<file path="config.mk">
export PLATFORM = ihp-sg13g2
export DESIGN_NAME = cpu_control
export DESIGN_NICKNAME = d
export VERILOG_FILES = /design/src/rtl/cpu_control_pkg.sv /design/src/rtl/cpu_control_decode.sv /design/src/rtl/cpu_control.sv
export SDC_FILE = /design/constraint.sdc
export NUM_CORES = 1
export LEC_CHECK = 0
export BUFFER_PORTS_ARGS = -buffer_cell sg13g2_buf_2
export CORE_UTILIZATION = 35
export CTS_BUF_LIST = sg13g2_buf_4 sg13g2_buf_8 sg13g2_buf_16
export CTS_CLUSTER_SIZE = 5
export DETAILED_ROUTE_END_ITERATION = 16
export GPL_TIMING_DRIVEN = 0
export HOLD_SLACK_MARGIN = 0.02
export PLACE_DENSITY = 0.58
export SYNTH_ARGS = -nofsm -noshare
export SYNTH_HDL_FRONTEND = slang
export SYNTH_SLANG_ARGS = --single-unit
export TNS_END_PERCENT = 20
</file>
<file path="constraint.sdc">
create_clock -name clk -period 2.62 [get_ports clk]
set_clock_uncertainty 0.05 [all_clocks]
set_input_delay 0.524 -clock clk [delete_from_list [all_inputs] [get_ports clk]]
set_output_delay 0.524 -clock clk [all_outputs]
set_load 0.02 [all_outputs]
</file>
<file path="src/rtl/cpu_control_pkg.sv">
// cpu_control_pkg: control-field enums, the packed control vector and opcode constants
// shared by the SM83 micro-sequencer and its datapath.
package cpu_control_pkg;

    typedef enum logic {PC_NEXT_SAME = 1'b0, PC_NEXT_INC = 1'b1} pc_next_e;

    typedef enum logic [2:0] {
        REG_A        = 3'd0,
        REG_W        = 3'd1,
        REG_Z        = 3'd2,
        REG_8SRC     = 3'd3,
        REG_8DEST    = 3'd4,
        REG_HL       = 3'd5
    } reg_sel_e;

    typedef enum logic [2:0] {
        REG_OP_NONE      = 3'd0,
        REG_OP_WRITE_ALU = 3'd1,
        REG_OP_WRITE_MEM = 3'd2,
        REG_OP_INC_HL    = 3'd3,
        REG_OP_DEC_HL    = 3'd4
    } reg_op_e;

    typedef enum logic {ALU_OP_COPY_A = 1'b0, ALU_OP_INC_A = 1'b1} alu_op_e;
    typedef enum logic {ALU_SEL_A_REG1 = 1'b0} alu_sel_a_e;
    typedef enum logic {ALU_SEL_B_REG2 = 1'b0} alu_sel_b_e;

    typedef enum logic [1:0] {
        ADDR_PC  = 2'd0,
        ADDR_HL  = 2'd1,
        ADDR_REG = 2'd2
    } mem_addr_sel_e;

    typedef struct packed {
        pc_next_e      pc_next;
        logic          inst_load;
        reg_sel_e      reg_read1_sel;
        reg_sel_e      reg_read2_sel;
        reg_sel_e      reg_write_sel;
        reg_op_e       reg_op;
        alu_op_e       alu_op;
        alu_sel_a_e    alu_sel_a;
        alu_sel_b_e    alu_sel_b;
        logic          mem_enable;
        logic          mem_write;
        mem_addr_sel_e mem_addr_sel;
    } ctrl_t;

    localparam ctrl_t CTRL_IDLE = '{
        pc_next: PC_NEXT_SAME, inst_load: 1'b0,
        reg_read1_sel: REG_A, reg_read2_sel: REG_A, reg_write_sel: REG_A,
        reg_op: REG_OP_NONE, alu_op: ALU_OP_COPY_A,
        alu_sel_a: ALU_SEL_A_REG1, alu_sel_b: ALU_SEL_B_REG2,
        mem_enable: 1'b0, mem_write: 1'b0, mem_addr_sel: ADDR_PC
    };

    localparam logic [7:0] OP_NOP      = 8'h00;
    localparam logic [7:0] OP_HALT     = 8'h76;
    localparam logic [7:0] OP_LD_HL_N  = 8'h36;
    localparam logic [7:0] OP_LDI_HL_A = 8'h22;
    localparam logic [7:0] OP_LDD_HL_A = 8'h32;
    localparam logic [7:0] OP_LDI_A_HL = 8'h2A;
    localparam logic [7:0] OP_LDD_A_HL = 8'h3A;
    localparam logic [7:0] OP_LD_A_NN  = 8'hFA;

endpackage

</file>
<file path="src/rtl/cpu_control_decode.sv">
// cpu_control_decode: (opcode, step) -> per-M-cycle control vector.
// Optional INC r support is enabled by defining CPU_CONTROL_INC_EN.
module cpu_control_decode
    import cpu_control_pkg::*;
(
    input  logic [7:0] opcode_i,
    input  logic [1:0] step_i,
    output ctrl_t      ctrl_o
);

    logic fetch;
    logic s0;

    assign s0 = (step_i == 2'd0);

    // Each branch clears fetch only for its non-final cycles; any other step is FETCH.
    always_comb begin
        ctrl_o = CTRL_IDLE;
        fetch  = 1'b1;
        if (opcode_i == OP_LD_HL_N) begin
            fetch = step_i[1];
            if (s0) begin
                ctrl_o.mem_enable = 1'b1; ctrl_o.pc_next = PC_NEXT_INC;
                ctrl_o.reg_op = REG_OP_WRITE_MEM; ctrl_o.reg_write_sel = REG_Z;
            end else if (step_i == 2'd1) begin
                ctrl_o.mem_addr_sel = ADDR_HL; ctrl_o.mem_enable = 1'b1;
                ctrl_o.mem_write = 1'b1; ctrl_o.reg_read1_sel = REG_Z;
            end
        end else if (opcode_i == OP_LD_A_NN) begin
            fetch = (step_i == 2'd3);
            if (!step_i[1]) begin
                ctrl_o.mem_enable = 1'b1; ctrl_o.pc_next = PC_NEXT_INC;
                ctrl_o.reg_op = REG_OP_WRITE_MEM;
                ctrl_o.reg_write_sel = s0 ? REG_Z : REG_W;
            end else if (step_i == 2'd2) begin
                ctrl_o.mem_addr_sel = ADDR_REG; ctrl_o.mem_enable = 1'b1;
                ctrl_o.reg_read1_sel = REG_W; ctrl_o.reg_read2_sel = REG_Z;
                ctrl_o.reg_op = REG_OP_WRITE_MEM; ctrl_o.reg_write_sel = REG_A;
            end
        end else if (opcode_i == OP_LDI_HL_A || opcode_i == OP_LDD_HL_A) begin
            fetch = !s0;
            if (s0) begin
                ctrl_o.mem_addr_sel = ADDR_HL; ctrl_o.mem_enable = 1'b1;
                ctrl_o.mem_write = 1'b1; ctrl_o.reg_read1_sel = REG_A;
                ctrl_o.reg_op = opcode_i[4] ? REG_OP_DEC_HL : REG_OP_INC_HL;
            end
        end else if (opcode_i == OP_LDI_A_HL || opcode_i == OP_LDD_A_HL) begin
            fetch = !s0;
            if (s0) begin
                ctrl_o.mem_addr_sel = ADDR_HL; ctrl_o.mem_enable = 1'b1;
                ctrl_o.reg_op = REG_OP_WRITE_MEM; ctrl_o.reg_write_sel = REG_A;
            end else if (step_i == 2'd1) begin
                ctrl_o.reg_op = opcode_i[4] ? REG_OP_DEC_HL : REG_OP_INC_HL;
            end
        end else if (opcode_i[7:6] == 2'b01 && opcode_i != OP_HALT) begin
            if (opcode_i[2:0] == 3'b110) begin
                fetch = !s0;
                if (s0) begin
                    ctrl_o.mem_addr_sel = ADDR_HL; ctrl_o.mem_enable = 1'b1;
                    ctrl_o.reg_op = REG_OP_WRITE_MEM; ctrl_o.reg_write_sel = REG_8DEST;
                end
            end else if (opcode_i[5:3] == 3'b110) begin
                fetch = !s0;
                if (s0) begin
                    ctrl_o.mem_addr_sel = ADDR_HL; ctrl_o.mem_enable = 1'b1;
                    ctrl_o.mem_write = 1'b1; ctrl_o.reg_read1_sel = REG_8SRC;
                end
            end else if (s0) begin
                ctrl_o.reg_read1_sel = REG_8SRC; ctrl_o.reg_op = REG_OP_WRITE_ALU;
                ctrl_o.reg_write_sel = REG_8DEST;
            end
        end else if (opcode_i[7:6] == 2'b00 && opcode_i[2:0] == 3'b110) begin
            fetch = !s0;
            if (s0) begin
                ctrl_o.mem_enable = 1'b1; ctrl_o.pc_next = PC_NEXT_INC;
                ctrl_o.reg_op = REG_OP_WRITE_MEM; ctrl_o.reg_write_sel = REG_8DEST;
            end
        end
`ifdef CPU_CONTROL_INC_EN
        else if (opcode_i[7:6] == 2'b00 && opcode_i[2:0] == 3'b100 && opcode_i[5:3] != 3'b110) begin
            if (s0) begin
                ctrl_o.reg_read1_sel = REG_8DEST; ctrl_o.alu_op = ALU_OP_INC_A;
                ctrl_o.reg_op = REG_OP_WRITE_ALU; ctrl_o.reg_write_sel = REG_8DEST;
            end
        end
`endif
        if (fetch) begin
            ctrl_o.mem_addr_sel = ADDR_PC; ctrl_o.mem_enable = 1'b1;
            ctrl_o.mem_write = 1'b0; ctrl_o.pc_next = PC_NEXT_INC;
            ctrl_o.inst_load = 1'b1;
        end
    end

endmodule

</file>
<file path="src/rtl/cpu_control.sv">
// cpu_control: SM83 micro-sequencer; holds opcode/step and exposes the decoded controls.
// Define CPU_CONTROL_INC_EN to decode INC r (handled in cpu_control_decode).
module cpu_control
    import cpu_control_pkg::*;
(
    input  logic       clk,
    input  logic       reset_n,
    input  logic [1:0] t_cycle,
    input  logic [7:0] mem_data_in,
    output logic       pc_next,
    output logic       inst_load,
    output logic [2:0] reg_read1_sel,
    output logic [2:0] reg_read2_sel,
    output logic [2:0] reg_write_sel,
    output logic [2:0] reg_op,
    output logic       alu_op,
    output logic       alu_sel_a,
    output logic       alu_sel_b,
    output logic       mem_enable,
    output logic       mem_write,
    output logic [1:0] mem_addr_sel
);

    logic [7:0] opcode_q, opcode_d;
    logic [1:0] step_q, step_d;
    ctrl_t      ctrl;

    cpu_control_decode u_decode (
        .opcode_i (opcode_q),
        .step_i   (step_q),
        .ctrl_o   (ctrl)
    );

    // State advances only on the last T-cycle, alongside the datapath's sampling point.
    always_comb begin
        opcode_d = opcode_q;
        step_d   = step_q;
        if (t_cycle == 2'd3) begin
            opcode_d = ctrl.inst_load ? mem_data_in : opcode_q;
            step_d   = ctrl.inst_load ? 2'd0 : step_q + 2'd1;
        end
    end

    always_ff @(posedge clk or negedge reset_n) begin
        if (!reset_n) begin
            opcode_q <= OP_NOP;
            step_q   <= 2'd0;
        end else begin
            opcode_q <= opcode_d;
            step_q   <= step_d;
        end
    end

    assign pc_next       = ctrl.pc_next;
    assign inst_load     = ctrl.inst_load;
    assign reg_read1_sel = ctrl.reg_read1_sel;
    assign reg_read2_sel = ctrl.reg_read2_sel;
    assign reg_write_sel = ctrl.reg_write_sel;
    assign reg_op        = ctrl.reg_op;
    assign alu_op        = ctrl.alu_op;
    assign alu_sel_a     = ctrl.alu_sel_a;
    assign alu_sel_b     = ctrl.alu_sel_b;
    assign mem_enable    = ctrl.mem_enable;
    assign mem_write     = ctrl.mem_write;
    assign mem_addr_sel  = ctrl.mem_addr_sel;

endmodule

</file>
* Word-level counts from Yosys, hierarchy flattened
Index checks and enable logic that the tools add are counted.
Operators by class: add/sub/neg operators 1, multipliers 0, div/mod/pow operators 0, $lt $le $gt $ge 0, equality and inequality tests 14, shifts and indexed selects 0, mux-type cells 73, bitwise operators 0, reductions and logical operators 8
Operator list (number):
- $mux 6 | 10
- $mux 3 | 16
- $eq 8x6->1 const B | 5
- $mux 4 | 7
- $mux 1 | 27
- $mux 2 | 11
- $mux 10 | 1
- $eq 8x8->1 const B | 1
- $ne 8x7->1 const B | 1
- $eq 2x2->1 const B | 3
- $eq 3x3->1 const B | 2
- $mux 5 | 1
- $eq 2x1->1 const B | 2
- $logic_not 2->1 | 2
- $add 2x1->2 const B | 1
- $logic_and 1x1->1 | 2
- $logic_or 1x1->1 | 2
- $reduce_and 2->1 | 1
- $logic_not 1->1 | 1
Storage, ports and cells: register bits 10, latch bits 0, bits in writable memories 0, bits in read-only memories 0, input bits 12, output and inout bits 21, logic and storage cells 98, memories 0

* Logic depth before layout (Yosys ltp)
Gate-level depths: netlist of the first run.
word-level depth 11, depth in mapped cells 6, depth with buffers taken out 5

* Hierarchy
From an unflattened synthesis of the first run, not the netlist that was laid out.
Second synthesis, totals: cell total of the unflattened synthesis 99, area, all modules 1398.9 um^2
By module, submodules not included:
- cpu_control | instances 1, cells an instance 27, area an instance 725.8 um^2, sequential area each 489.9 um^2
- cpu_control_decode | instances 1, cells an instance 72, area an instance 673.1 um^2, sequential area each 0.0 um^2

* Least setup slack after synthesis of the first run
Ideal clock, no wire load.
kind flip-flop to output port, start point register opcode_q[6], end point output port reg_read1_sel[0], arrival 1097 ps, required time 2046 ps, path slack 949 ps, stages on the path, launching flop included 5, path buffers 0, cell sequence dfrbpq_1 and4_2 nand3_1 nor3_1 nand2b_1
Between the ends: cells in the longest elaborated chain, start to end 7, elaborated cells between the ends (all ways) 16, those cells by class eq/ne: 8; mux: 5; reduce/logical: 3
RTL lines:
- from (decl) | RTL line cpu_control.sv:24 | logic [7:0] opcode_q, opcode_d;
- from (signal assigned) | RTL line cpu_control.sv:49 | opcode_q <= opcode_d;
- $ne 8x7->1 or $eq 2x1->1 (tied branches) | RTL line cpu_control_decode.sv:55 | end else if (opcode_i[7:6] == 2'b01 && opcode_i != OP_HALT) begin
- $logic_and 1x1->1 | RTL line cpu_control_decode.sv:55
- $mux 3 | RTL line cpu_control_decode.sv:55
- $mux 3 | RTL line cpu_control_decode.sv:47 | end else if (opcode_i == OP_LDI_A_HL || opcode_i == OP_LDD_A_HL) begin
- $mux 3 | RTL line cpu_control_decode.sv:40 | end else if (opcode_i == OP_LDI_HL_A || opcode_i == OP_LDD_HL_A) begin
- $mux 3 | RTL line cpu_control_decode.sv:29 | end else if (opcode_i == OP_LD_A_NN) begin
- $mux 3 * | RTL line cpu_control_decode.sv:20 | if (opcode_i == OP_LD_HL_N) begin
- to (decl) | RTL line cpu_control.sv:12 | output logic [2:0] reg_read1_sel,
Every way passes the cells marked *; elsewhere a longest branch is shown, timed or not.

* Worst setup path in the final report of the first run
start point register opcode_q[3], end point output port pc_next
Between the ends: cells in the longest elaborated chain, start to end 9, elaborated cells between the ends (all ways) 24, those cells by class eq/ne: 8; mux: 13; reduce/logical: 3
RTL lines:
- $eq 3x3->1 | RTL line cpu_control_decode.sv:62 | end else if (opcode_i[5:3] == 3'b110) begin
- $mux 1 | RTL line cpu_control_decode.sv:62
- $mux 1 | RTL line cpu_control_decode.sv:56 | if (opcode_i[2:0] == 3'b110) begin
- $mux 1 | RTL line cpu_control_decode.sv:55
- $mux 1 | RTL line cpu_control_decode.sv:47
- $mux 1 | RTL line cpu_control_decode.sv:40
- $mux 1 | RTL line cpu_control_decode.sv:29
- $mux 1 | RTL line cpu_control_decode.sv:20
- $mux 2 * | RTL line cpu_control_decode.sv:87 | if (fetch) begin
- to (decl) | RTL line cpu_control.sv:10 | output logic pc_next,
Marked as above.

==> results of run 1 <==
-- per-stage QoR --
step / worst slack (ps) / instance area [um^2] / hold slack [ps]
2_1_floorplan: 949 / 1570 / 226
3_3_place_gp: 938 / 1800 / 246
3_5_place_dp: 850 / 1840 / 246
4_1_cts: 665 / 1890 / 258
5_1_grt: 538 / 1890 / 294
6_report: 681 / 1890 / 253
-- worst reg2reg max path, delay by kind of cell, from the launching register on --
| kind | cells | stage delay (ps) |
|---|---|---|
| XOR/XNOR | 1 | 140 |
| AO/OA/AOI/OAI | 1 | 320 |
| buffers and inverters | 2 | 250 |
| flip-flops | 1 | 240 |
| multiplexers | 1 | 180 |
| AND/OR/NAND/NOR | 2 | 340 |
-- synth_stat cells, drive strengths merged --
master | instances | share of area, %
a21oi | 5 | 3.0
nand2 | 9 | 4.5
nand3 | 5 | 3.0
buf | 13 | 7.1
or2 | 4 | 2.5
nor2b | 6 | 3.5
nor4 | 3 | 2.1
a21o | 4 | 3.3
and2 | 5 | 3.0
a221oi | 1 | 0.95
and4 | 1 | 1.1
nor2 | 3 | 1.4
xor2 | 1 | 0.95
or4 | 2 | 2.0
dfrbpq | 10 | 32
nand2b | 8 | 4.7
and3 | 1 | 0.83
o21ai | 12 | 7.1
a22oi | 4 | 2.8
tielo | 1 | 0.47
nand3b | 2 | 1.7
mux2 | 5 | 5.9
tiehi | 1 | 0.47
nor3 | 5 | 3.0
inv | 8 | 2.8
-- per-layer routing --
metal	routed length [um]	GRT usage, %	up-vias	part of all wire, %
Metal5	0	0	-	0
Metal4	122	0.0473	0	3.7
Metal3	1560	7.33	24	47
Metal2	1630	12.0	386	49
Metal1	-	-	481	-
-- power by group through the flow --
stage          Combinational [mW]  Clock [mW]  Sequential [mW]
2_1_floorplan               0.302           0            0.324
3_3_place_gp                0.400           0            0.338
3_5_place_dp                0.423           0            0.333
4_1_cts                     0.427      0.0738            0.330
5_1_grt                     0.475      0.0787            0.339
6_report                    0.422      0.0727            0.329
-- cell families (layout without fill, tap and decap cells) --
kind of cell	Yosys count	after routing	share of synthesized area, %
AO/OA/AOI/OAI	26	26	17.1
XOR/XNOR	1	1	0.946
buffers and inverters	21	55	9.93
flip-flops	10	10	31.9
multiplexers	5	5	5.91
other	2	7	0.946
AND/OR/NAND/NOR	54	54	33.2
-- worst max-delay path by stage --
stage                            from               end  slack [ps]  cells after the start
after floorplan           opcode_q[6]  reg_read1_sel[0]         950                      4
after global placement    opcode_q[6]         reg_op[1]         940                      6
after detailed placement  opcode_q[3]           pc_next         850                      8
after CTS                 opcode_q[3]           pc_next         660                      8
after global routing      opcode_q[3]           pc_next         540                      8
final                     opcode_q[3]           pc_next         680                      8
-- state kept, by name, summed over array words and instances (netlist names) --
| signal | flops |
|---|---|
| opcode_q | 8 |
| step_q | 2 |
-- final cells by class --
class                   count  area [um^2]
tie cells                   7         50.8
clock buffers               3         43.5
flip-flops and latches     10          490
plain buffers              13          109
inverters                   8         43.5
multi-input cells          86          878
fillers                   279         2340
repair buffers             31          270
==> summary.log, run 1 <==
[status] result of the run finished clean
[global_route] initial antenna violation count 0
[clock_network] TritonCTS clock tree done
[power] Flop pwr share 39.9%
[finish] fraction of final layout cells sized beyond drive strength 1 21.5%
[timing] Hold Fails Final Rpt 0
[worst_setup_path] origin of the critical flop-to-flop path opcode_q[3]
[timing] share of the clock period used by the worst path 74.0%
[yosys] synthesized netlist cell count 119
[global_route] largest net degree at the start of global routing 9
[finish] post-route non-filler standard cell count 158
[timing] Highest Clock Rate 516 MHz
[worst_setup_path] crit path cell chain nand3b_1 > buf_4 > buf_1 > xor2_1 > or2_2 > a22oi_1 > a21o_1 > buf_2
[global_route] number of global-route vias before repair 961
[power] static leakage 152 nW
[worst_hold_path] startpoint of the lowest-slack hold path opcode_q[0]
[worst_setup_path] slowest stage cell on the critical path sg13g2_dfrbpq_1
[drt] final routed wire length divided by cell count 20.9 um
[worst_hold_path] count of cells along the worst hold path 2
[timing] count of pins over their slew limit 0
[timing] max-fanout violation count 0
[worst_setup_path] type of the setup path with the least slack reg2out
[drt] total number of vias 891
[timing] total negative slack for setup checks 0 ps
[drt] DRC violation count after routing 0
[floorplan] Die ar. 10200 um^2
[clock_network] number of sinks on the clock net 10
[clock_network] total setup buffers inserted after CTS 0
[finish] post-synthesis to final-layout area growth 22.8%
[timing] relative slew slack 86.6%
[global_route] grt total ovfl 0
[drt] Routed Wire Length 3.31 mm
[finish] top library cells by usage in the layout, fill and taps aside sg13g2_buf_2 (25), sg13g2_buf_1 (17), sg13g2_o21ai_1 (12)
[worst_setup_path] largest fanout of any net on the critical path 8
[placed_design] weighted congestion at the end of routability-driven global placement 0.499
[worst_setup_path] WP buf/inv 3
[power] part of the total power dissipated in combinational logic 51.3%
[clock_network] post-CTS clock slew at the launch and capture registers of the worst setup and hold paths 40 ps
[flow_run] max capacitance violation total 0
[drt] routed via count divided by cell count 5.64
[power] PwrDens 437 nW/um^2
[floorplan] die height 101 um
[worst_setup_path] family with the most delay on the worst path buffers and inverters
[worst_setup_path] internal reg-to-reg setup slack 980 ps
[yosys] count of different cell masters after synthesis 29
[timing] transition time of the tightest slew-check pin 337 ps
[clock_network] hold-fix buffers at CTS 0
[clock_network] buffer levels on the longest clock path 2
[power] net switching fraction of the power 36.3%
[clock_network] clock latency reported for the late side of the worst-skew pair 160 ps
[finish] final core utilization 44.6%
[power] highest ir drop seen on vdd 3730 uV
[yosys] post-synthesis sequential area ratio 31.9%
[yosys] number of synthesized register bits 10
[drt] remaining antenna violation count after routing 0
[global_route] global router's overall resource usage 4.67%
[drt] drt initial violations 69
[timing] # setup viols final 0
[worst_setup_path] delay of the slowest cell on the worst path 240 ps
[global_route] wire length of the first global-routing pass 5.46 mm
[placed_design] input/output buffers 25
[floorplan] Tapcell Cnt 0
[yosys] Syn Area/Cell 12.9 um^2
[worst_hold_path] path class of the lowest-slack min-delay path reg2reg
[timing] RSZ-0062 raised after global routing false
[clock_network] H-tree depth reported by CTS 1
[clock_network] clock root buffer sg13g2_buf_4
[finish] diode count 0
[timing] post-layout minimum cycle time 1940 ps
[power] Cell Int Power 524 uW
[floorplan] chip width 101 um
[floorplan] row count 17
[yosys] Ys Warns 1
[worst_setup_path] terminus of the critical flop-to-flop path opcode_q[4]
[worst_setup_path] startpoint type of the worst setup path register
[clock_network] post_cts resized 0
[floorplan] effective utilization at floorplan 36.3%
[worst_setup_path] Critical Path AT 1370 ps
[worst_setup_path] number of cells on the worst reg-to-reg path 7
[yosys] cell area after technology mapping 1530 um^2
[worst_hold_path] sink of the worst hold path opcode_q[0]
[placed_design] hpwl dp 2.79 mm
[placed_design] number of placed cells counting well taps 155
[worst_setup_path] kind of end point of the critical path output port
[worst_setup_path] WP data required 2050 ps
[finish] most common cell after layout, fill and taps aside sg13g2_buf_2
[drt] Detailed Routing Iterations Pass 1 4
[floorplan] boundary pin count 33
[power] net switching power of the design 299 uW
[clock_network] number of buffers created by CTS 3
[floorplan] Placeable Area 4230 um^2
[power] power share of the clock group 8.8%
[power] final total power 823 uW
[finish] nets@finish 172
Note: power is estimated with default switching activity, not from simulation.
==> run 2: changes to the inputs <==
ABC_AREA = 1   (was default)
PLACE_DENSITY = 0.61   (was 0.58)
clock period = 1.74 ns   (was 2.62 ns; I/O delays follow)
==> run 2 against run 1 <==
Effect of this change: largest power group is now sequential cells; non-clock buffer count rose by 16; combinational power decreased by 15%; sequential power rose by 31%; synthesized cell count increased by 1.7%; die area is 3.6% lower; count of clock-buffer cells in the layout unchanged; synthesized area fell by 5.4%; routed wire length grew 4.8%; via count shrank 2.2%.
==> summary.log, run 2 <==
[finish] Biggest register opcode_q
[timing] Highest Clock Rate 594 MHz
[floorplan] Die ar. 9880 um^2 [-3.6%]
[floorplan] chip width 99.4 um [-1.8%]
[yosys] synthesized netlist cell count 121 [+1.7%]
[clock_network] hold-fix buffers at CTS 0 [unchanged]
[timing] Hold Fails Final Rpt 0 [unchanged]
[yosys] Syn Area/Cell 12.0 um^2 [-7.0%]
[clock_network] buffer levels on the longest clock path 2 [unchanged]
[worst_setup_path] type of the setup path with the least slack reg2out
[placed_design] hpwl dp 2.60 mm [-6.9%]
[drt] remaining antenna violation count after routing 0 [unchanged]
[floorplan] Placeable Area 3860 um^2 [-8.6%]
[finish] top library cells by usage in the layout, fill and taps aside sg13g2_buf_1 (31), sg13g2_nand2_1 (28), sg13g2_buf_2 (24)
[worst_setup_path] largest fanout of any net on the critical path 8 [unchanged]
[yosys] post-synthesis sequential area ratio 33.8% [+1.8 points]
[floorplan] Tapcell Cnt 0 [unchanged]
[worst_setup_path] startpoint type of the worst setup path register
[timing] transition time of the tightest slew-check pin 240 ps [-96.6 ps]
[worst_setup_path] origin of the critical flop-to-flop path opcode_q[5]
[timing] count of pins over their slew limit 0 [unchanged]
[drt] routed via count divided by cell count 4.87 [-14%]
[yosys] number of synthesized register bits 10 [unchanged]
[clock_network] clock root buffer sg13g2_buf_4
[finish] biggest regs opcode_q: 8 flops, step_q: 2 flops
[finish] post-synthesis to final-layout area growth 37.9%
[worst_setup_path] crit path cell chain nand2_2 > nor2_2 > nand2_2 > inv_2 > nand2_2 > nand2_1 > nor2_1 > nand2_2 > nand2_2 > buf_8 > buf_8 > or2_1 > buf_8
[finish] diode count 0 [unchanged]
[worst_hold_path] path class of the lowest-slack min-delay path reg2reg
[power] static leakage 124 nW [-18%]
[floorplan] die height 99.4 um [-1.8%]
[finish] most common cell after layout, fill and taps aside sg13g2_buf_1
[timing] # setup viols final 0 [unchanged]
[drt] total number of vias 871 [-2.2%]
[worst_setup_path] first element of the critical path opcode_q[5]
[worst_setup_path] slowest stage cell on the critical path sg13g2_dfrbpq_2
[drt] drt initial violations 62 [-10%]
[yosys] largest family of logic cells by synthesized area simple AND/OR/NAND/NOR gates
[finish] final instance area 2000 um^2 [+6.2%]
[floorplan] boundary pin count 33 [unchanged]
[timing] share of the clock period used by the worst path 96.7%
[drt] DRC violation count after routing 0 [unchanged]
[finish] fraction of final layout cells sized beyond drive strength 1 36.3% [+15 points]
[clock_network] post-CTS clock slew at the launch and capture registers of the worst setup and hold paths 40 ps [about the same]
[global_route] number of global-route vias before repair 839 [-13%]
[yosys] synth top area cells sg13g2_dfrbpq_1 (34%), sg13g2_nand2_1 (15%), sg13g2_nand3_1 (8.1%)
[global_route] wire length of the first global-routing pass 5.03 mm [-7.9%]
[clock_network] TritonCTS clock tree done
[yosys] cell area after technology mapping 1450 um^2 [-5.4%]
[timing] max-fanout violation count 0 [unchanged]
[drt] Routed Wire Length 3.47 mm [+4.8%]
[yosys] compound-gate portion of the synthesized area 6.88% [-10 points]
[global_route] global router's overall resource usage 4.70% [+0.024 points]
[status] result of the run finished clean
[yosys] fraction of synthesized area in multiplexers 0% [-5.9 points]
[floorplan] row count 16 [-1]
[yosys] count of different cell masters after synthesis 26 [-10%]
[timing] relative slew slack 90.4% [+3.9 points]
[worst_setup_path] capturing instance or port of the critical path pc_next
[drt] final routed wire length divided by cell count 19.4 um [-7.5%]
[worst_setup_path] terminus of the critical flop-to-flop path opcode_q[1]
[finish] final core utilization 51.8% [+7.2 points]
[yosys] Ys Warns 1 [unchanged]
[placed_design] input/output buffers 25 [unchanged]
[worst_setup_path] Critical Path AT 1290 ps [-80 ps]
[drt] Detailed Routing Iterations Pass 1 4 [unchanged]
[clock_network] number of buffers created by CTS 3 [unchanged]
[worst_setup_path] WP data required 1340 ps [-710 ps]
[worst_setup_path] number of cells on the worst reg-to-reg path 14 [+7]
[worst_setup_path] kind of end point of the critical path output port
[clock_network] number of sinks on the clock net 10 [unchanged]
[placed_design] weighted congestion at the end of routability-driven global placement 0.473 [-5.1%]
[clock_network] clock latency reported for the late side of the worst-skew pair 160 ps [about the same]
[yosys] fraction of synthesized cell area taken by the top area cell type 33.8% [+1.8 points]
[global_route] initial antenna violation count 0 [unchanged]
[floorplan] effective utilization at floorplan 37.6% [+1.3 points]
[worst_setup_path] cell occurring most often along the worst timing path sg13g2_nand2_2
[finish] nets@finish 193 [+12%]
[global_route] largest net degree at the start of global routing 9 [unchanged]
[finish] number of flip-flops under the largest register name 8 [unchanged]
[yosys] cell type contributing the most total cell area after synthesis sg13g2_dfrbpq_1
[yosys] post-synthesis simple-gate area fraction 45.8% [+13 points]
[timing] post-layout minimum cycle time 1680 ps
[power] highest ir drop seen on vdd 5360 uV [+44%]
[placed_design] placed standard-cell area 1740 um^2 [-5.7%]
[flow_run] max capacitance violation total 0 [unchanged]
[worst_setup_path] internal reg-to-reg setup slack 380 ps [-600 ps]
[worst_setup_path] delay of the slowest cell on the worst path 200 ps [-40 ps]
[power] PwrDens 449 nW/um^2 [+2.8%]
[yosys] most frequently used flop master after synthesis sg13g2_dfrbpq_1
[clock_network] H-tree depth reported by CTS 1 [unchanged]
[yosys] top cell types by occurrence after synthesis sg13g2_nand2_1 (29), sg13g2_nand3_1 (13), sg13g2_dfrbpq_1 (10), sg13g2_inv_1 (10), sg13g2_nand2_2 (9)
[yosys] cell with the most instances after synthesis sg13g2_nand2_1
[yosys] xor and xnor fraction of the mapped netlist area 0% [-0.95 points]
[global_route] grt total ovfl 0 [unchanged]
run 2: changes by cell type in the layout (fill, tap and decap cells not counted), sizes merged, moves of 4 or more:
cell | previous run | this run
nand2 | 9 | 38
nand2b | 8 | 3
a22oi | 4 | 0
inv | 8 | 14
mux2 | 5 | 0
buf | 47 | 63
nor2 | 3 | 10
nand3 | 5 | 13
and2 | 5 | 1
o21ai | 12 | 5
run 2: through the flow:
stage               std cells  setup slack, ps  hold slack (ps)  setup TNS, ps  power, mW
finish                    179             56.9              265              0      0.898
global route              179            -16.9              292          -16.9      0.945
CTS                       162             7.78              262              0      0.840
detailed placement        154             42.5              264              0      0.713
global placement          151              220              252              0      0.702
floorplan                 126              389              234              0      0.616
run 2: repair_timing:
item,in CTS,in global routing
pin swaps,3,7
setup buffers,5,17
endpoints found under the setup margin,2,2
resized for setup,5,10
run 2: worst min-delay path by stage:
stage                      startpoint     endpoint  slack, ps  depth (start not counted)
after CTS                 opcode_q[5]  opcode_q[5]        260                          2
after floorplan           opcode_q[5]  opcode_q[5]        230                          2
after global routing      opcode_q[4]  opcode_q[4]        290                          2
final                     opcode_q[6]  opcode_q[6]        270                          2
after global placement    opcode_q[5]  opcode_q[5]        250                          2
after detailed placement  opcode_q[5]  opcode_q[5]        260                          2
run 2: report_power, final:
| part | switching [mW] | total (mW) | internal (mW) |
|---|---|---|---|
| clock | 0.0468 | 0.110 | 0.0632 |
| combinational | 0.196 | 0.357 | 0.161 |
| sequential | 0.0391 | 0.432 | 0.392 |
run 2: metal layers:
metal / share of wire, % / global-route usage (%) / wire length (um)
Metal3: 39 / 6.79 / 1340
Metal4: 1.2 / 0 / 43
Metal5: 0 / 0 / 0
Metal2: 60 / 12.8 / 2080
run 2: final cells by class:
cell class	instances	area [um^2]
Timing Repair Buffer	50	446
Fill cell	254	1860
Tie cell	7	50.8
Multi-Input combinational cell	85	771
Buffer	10	96.2
Clock buffer	3	43.5
Sequential cell	10	506
Inverter	14	87.1
run 2: cell families (layout without fill, tap and decap cells):
group | after synthesis | after routing
AO/OA/AOI/OAI | 10 | 10
buffers and inverters | 24 | 77
flip-flops | 10 | 10
other | 2 | 7
AND/OR/NAND/NOR | 75 | 75
run 2: critical path, delay by kind of cell (launching register included):
kind          cells  cell delay (ps)
simple gates      9              620
buf+inv           4              290
flops             1              200
==> run 3: changes to the inputs <==
PLACE_DENSITY = 0.59   (was 0.61)
clock period = 1.95 ns   (was 1.74 ns; I/O delays follow)
==> run 3 against run 2 <==
Effect of this change: flip-flop and latch count is the same; non-clock buffer count shrank 20; via count shrank 6.5%; clock power shrank 11%; largest cell class unchanged.
==> summary.log, run 3 (synthesis gave the netlist of run 2 again) <==
[finish] diode count 0 [unchanged]
[finish] final core utilization 46.6% [-5.3 points]
[drt] final routed wire length divided by cell count 19.2 um [-0.80%]
[floorplan] Tapcell Cnt 0 [unchanged]
[floorplan] row count 16 [unchanged]
[worst_setup_path] largest fanout of any net on the critical path 8 [unchanged]
[clock_network] clock latency reported for the late side of the worst-skew pair 160 ps [about the same]
[drt] routed via count divided by cell count 5.12 [+5.2%]
[finish] top library cells by usage in the layout, fill and taps aside sg13g2_nand2_1 (29), sg13g2_buf_2 (26), sg13g2_nand3_1 (13)
[drt] total number of vias 814 [-6.5%]
[timing] transition time of the tightest slew-check pin 218 ps [-22.1 ps]
[power] part of the total power dissipated in combinational logic 35.8% [-3.9 points]
[floorplan] Die ar. 9880 um^2 [unchanged]
[floorplan] die height 99.4 um [unchanged]
[worst_setup_path] startpoint type of the worst setup path register
[worst_setup_path] Critical Path AT 1350 ps [+60 ps]
[finish] nets@finish 173 [-10%]
[timing] max-fanout violation count 0 [unchanged]
[floorplan] Placeable Area 3860 um^2 [unchanged]
[finish] final instance area 1800 um^2 [-10%]
[clock_network] buffer levels on the longest clock path 2 [unchanged]
[floorplan] boundary pin count 33 [unchanged]
[floorplan] chip width 99.4 um [unchanged]
[timing] relative slew slack 91.3% [+0.88 points]
[drt] DRC violation count after routing 0 [unchanged]
[placed_design] weighted congestion at the end of routability-driven global placement 0.487 [+3.0%]
[timing] worst setup slack after layout 162 ps [+105 ps]
[placed_design] placed standard-cell area 1740 um^2 [unchanged]
[timing] # setup viols final 0 [unchanged]
[power] Cell Int Power 504 uW [-18%]
[worst_setup_path] crit path cell chain nand3_1 > nor2_2 > nand2_1 > nand2_1 > nor2_1 > nand2_2 > nand2_2 > buf_8 > buf_2 > or2_1 > buf_2
[flow_run] max capacitance violation total 0 [unchanged]
[finish] most common cell after layout, fill and taps aside sg13g2_nand2_1
[clock_network] number of sinks on the clock net 10 [unchanged]
[worst_hold_path] path class of the lowest-slack min-delay path reg2reg
[power] Flop pwr share 50.9% [+2.9 points]
[finish] number of flip-flops under the largest register name 8 [unchanged]
[worst_setup_path] WP data required 1510 ps [+170 ps]
[clock_network] number of buffers created by CTS 3 [unchanged]
[finish] footprint of the flip-flops and latches 492 um^2 [-2.9%]
[worst_setup_path] delay of the slowest cell on the worst path 230 ps [+30 ps]
[worst_setup_path] slowest stage cell on the critical path sg13g2_dfrbpq_1
[global_route] wire length of the first global-routing pass 4.91 mm [-2.3%]
[finish] area used by multi-input combinational logic 764 um^2 [-0.94%]
[global_route] global router's overall resource usage 4.59% [-0.11 points]
[drt] Routed Wire Length 3.06 mm [-12%]
[power] power share of the clock group 13.2% [+1.0 points]
[finish] fraction of final layout cells sized beyond drive strength 1 34.0% [-2.4 points]
[power] static leakage 135 nW [+9.6%]
[placed_design] input/output buffers 25 [unchanged]
[clock_network] clock root buffer sg13g2_buf_4
[clock_network] H-tree depth reported by CTS 1 [unchanged]
[drt] Detailed Routing Iterations Pass 1 4 [unchanged]
[drt] drt initial violations 30 [-52%]
[drt] remaining antenna violation count after routing 0 [unchanged]
[timing] Highest Clock Rate 559 MHz
[worst_setup_path] type of the setup path with the least slack reg2out
[finish] fill cell total of the finished layout 255 [+0.39%]
[global_route] largest net degree at the start of global routing 9 [unchanged]
[placed_design] hpwl dp 2.60 mm [+0.18%]
[clock_network] post-CTS clock slew at the launch and capture registers of the worst setup and hold paths 40 ps [about the same]
[timing] RSZ-0062 raised after global routing false
[timing] worst-case hold slack 269 ps [+3.18 ps]
[placed_design] worst slack at placement 181 ps [+138 ps]
[clock_network] hold-fix buffers at CTS 0 [unchanged]
[status] result of the run finished clean
[power] final total power 737 uW [-18%]
[timing] count of pins over their slew limit 0 [unchanged]
[global_route] grt total ovfl 0 [unchanged]
[worst_setup_path] kind of end point of the critical path output port
[timing] total negative slack for setup checks 0 ps [unchanged]
[global_route] number of global-route vias before repair 866 [+3.2%]
[finish] post-route non-filler standard cell count 159 [-11%]
[power] highest ir drop seen on vdd 6370 uV [+19%]
[finish] biggest regs opcode_q: 8 flops, step_q: 2 flops
[timing] post-layout minimum cycle time 1790 ps
[power] PwrDens 410 nW/um^2 [-8.7%]
[finish] Biggest register opcode_q
[timing] Hold Fails Final Rpt 0 [unchanged]
[timing] share of the clock period used by the worst path 91.7%
[global_route] initial antenna violation count 0 [unchanged]
[clock_network] TritonCTS clock tree done
[power] net switching fraction of the power 31.6% [+0.24 points]
[floorplan] effective utilization at floorplan 37.6% [unchanged]
[finish] post-synthesis to final-layout area growth 23.9%
[placed_design] number of placed cells counting well taps 154 [unchanged]
[power] net switching power of the design 233 uW [-17%]
run 3: changes by cell type in the layout (fill, tap and decap cells not counted):
cell / change
sg13g2_buf_8: -2
sg13g2_buf_1: -19
sg13g2_nand2_2: -1
sg13g2_dfrbpq_1: +8
sg13g2_nor2_2: -1
sg13g2_nor2_1: +1
sg13g2_dfrbpq_2: -8
sg13g2_nand2_1: +1
sg13g2_buf_2: +2
sg13g2_buf_4: -1
run 3: power groups by stage:
stage | clock network, mW | logic [mW] | registers [mW]
floorplan | 0 | 0.180 | 0.370
global placement | 0 | 0.250 | 0.377
detailed placement | 0 | 0.258 | 0.378
CTS | 0.100 | 0.261 | 0.376
global route | 0.108 | 0.294 | 0.381
finish | 0.0975 | 0.264 | 0.376
run 3: area by class of cell:
| cell class | count | share of cell area (%) |
|---|---|---|
| Buffer | 10 | 5.35 |
| Tie cell | 7 | 2.83 |
| Multi-Input combinational cell | 85 | 42.5 |
| Inverter | 14 | 4.84 |
| Clock buffer | 3 | 2.42 |
| Sequential cell | 10 | 27.3 |
| Timing Repair Buffer | 30 | 14.7 |
run 3: routing by layer:
metal | vias to the layer above | routed length [um] | GRT usage (%)
Metal1 | 449 | - | -
Metal2 | 349 | 1700 | 11.9
Metal3 | 16 | 1330 | 7.02
Metal4 | 0 | 30 | 0
Metal5 | - | 0 | 0
run 3: timing repair:
item,in CTS,in global routing
setup endpoints to repair,1,1
pin swaps,1,1
gates resized for setup,0,2
setup buffers,1,1
run 3: worst paths after layout:
kind	start	endpoint	slack, ps	depth (start not counted)
min in group asynchronous	reset_n	opcode_q[5]	360	1
setup reg to reg	opcode_q[2]	step_q[0]	700	10
max in group asynchronous	reset_n	opcode_q[3]	1200	2
hold / removal	opcode_q[5]	opcode_q[5]	270	2
hold reg to reg	opcode_q[5]	opcode_q[5]	270	2
setup / recovery	opcode_q[2]	pc_next	160	11
run 3: worst max-delay path, delay by kind of cell (launching register included):
kind          cells  cell delay [ps]
flops             1              230
simple gates      8              660
buf+inv           3              300
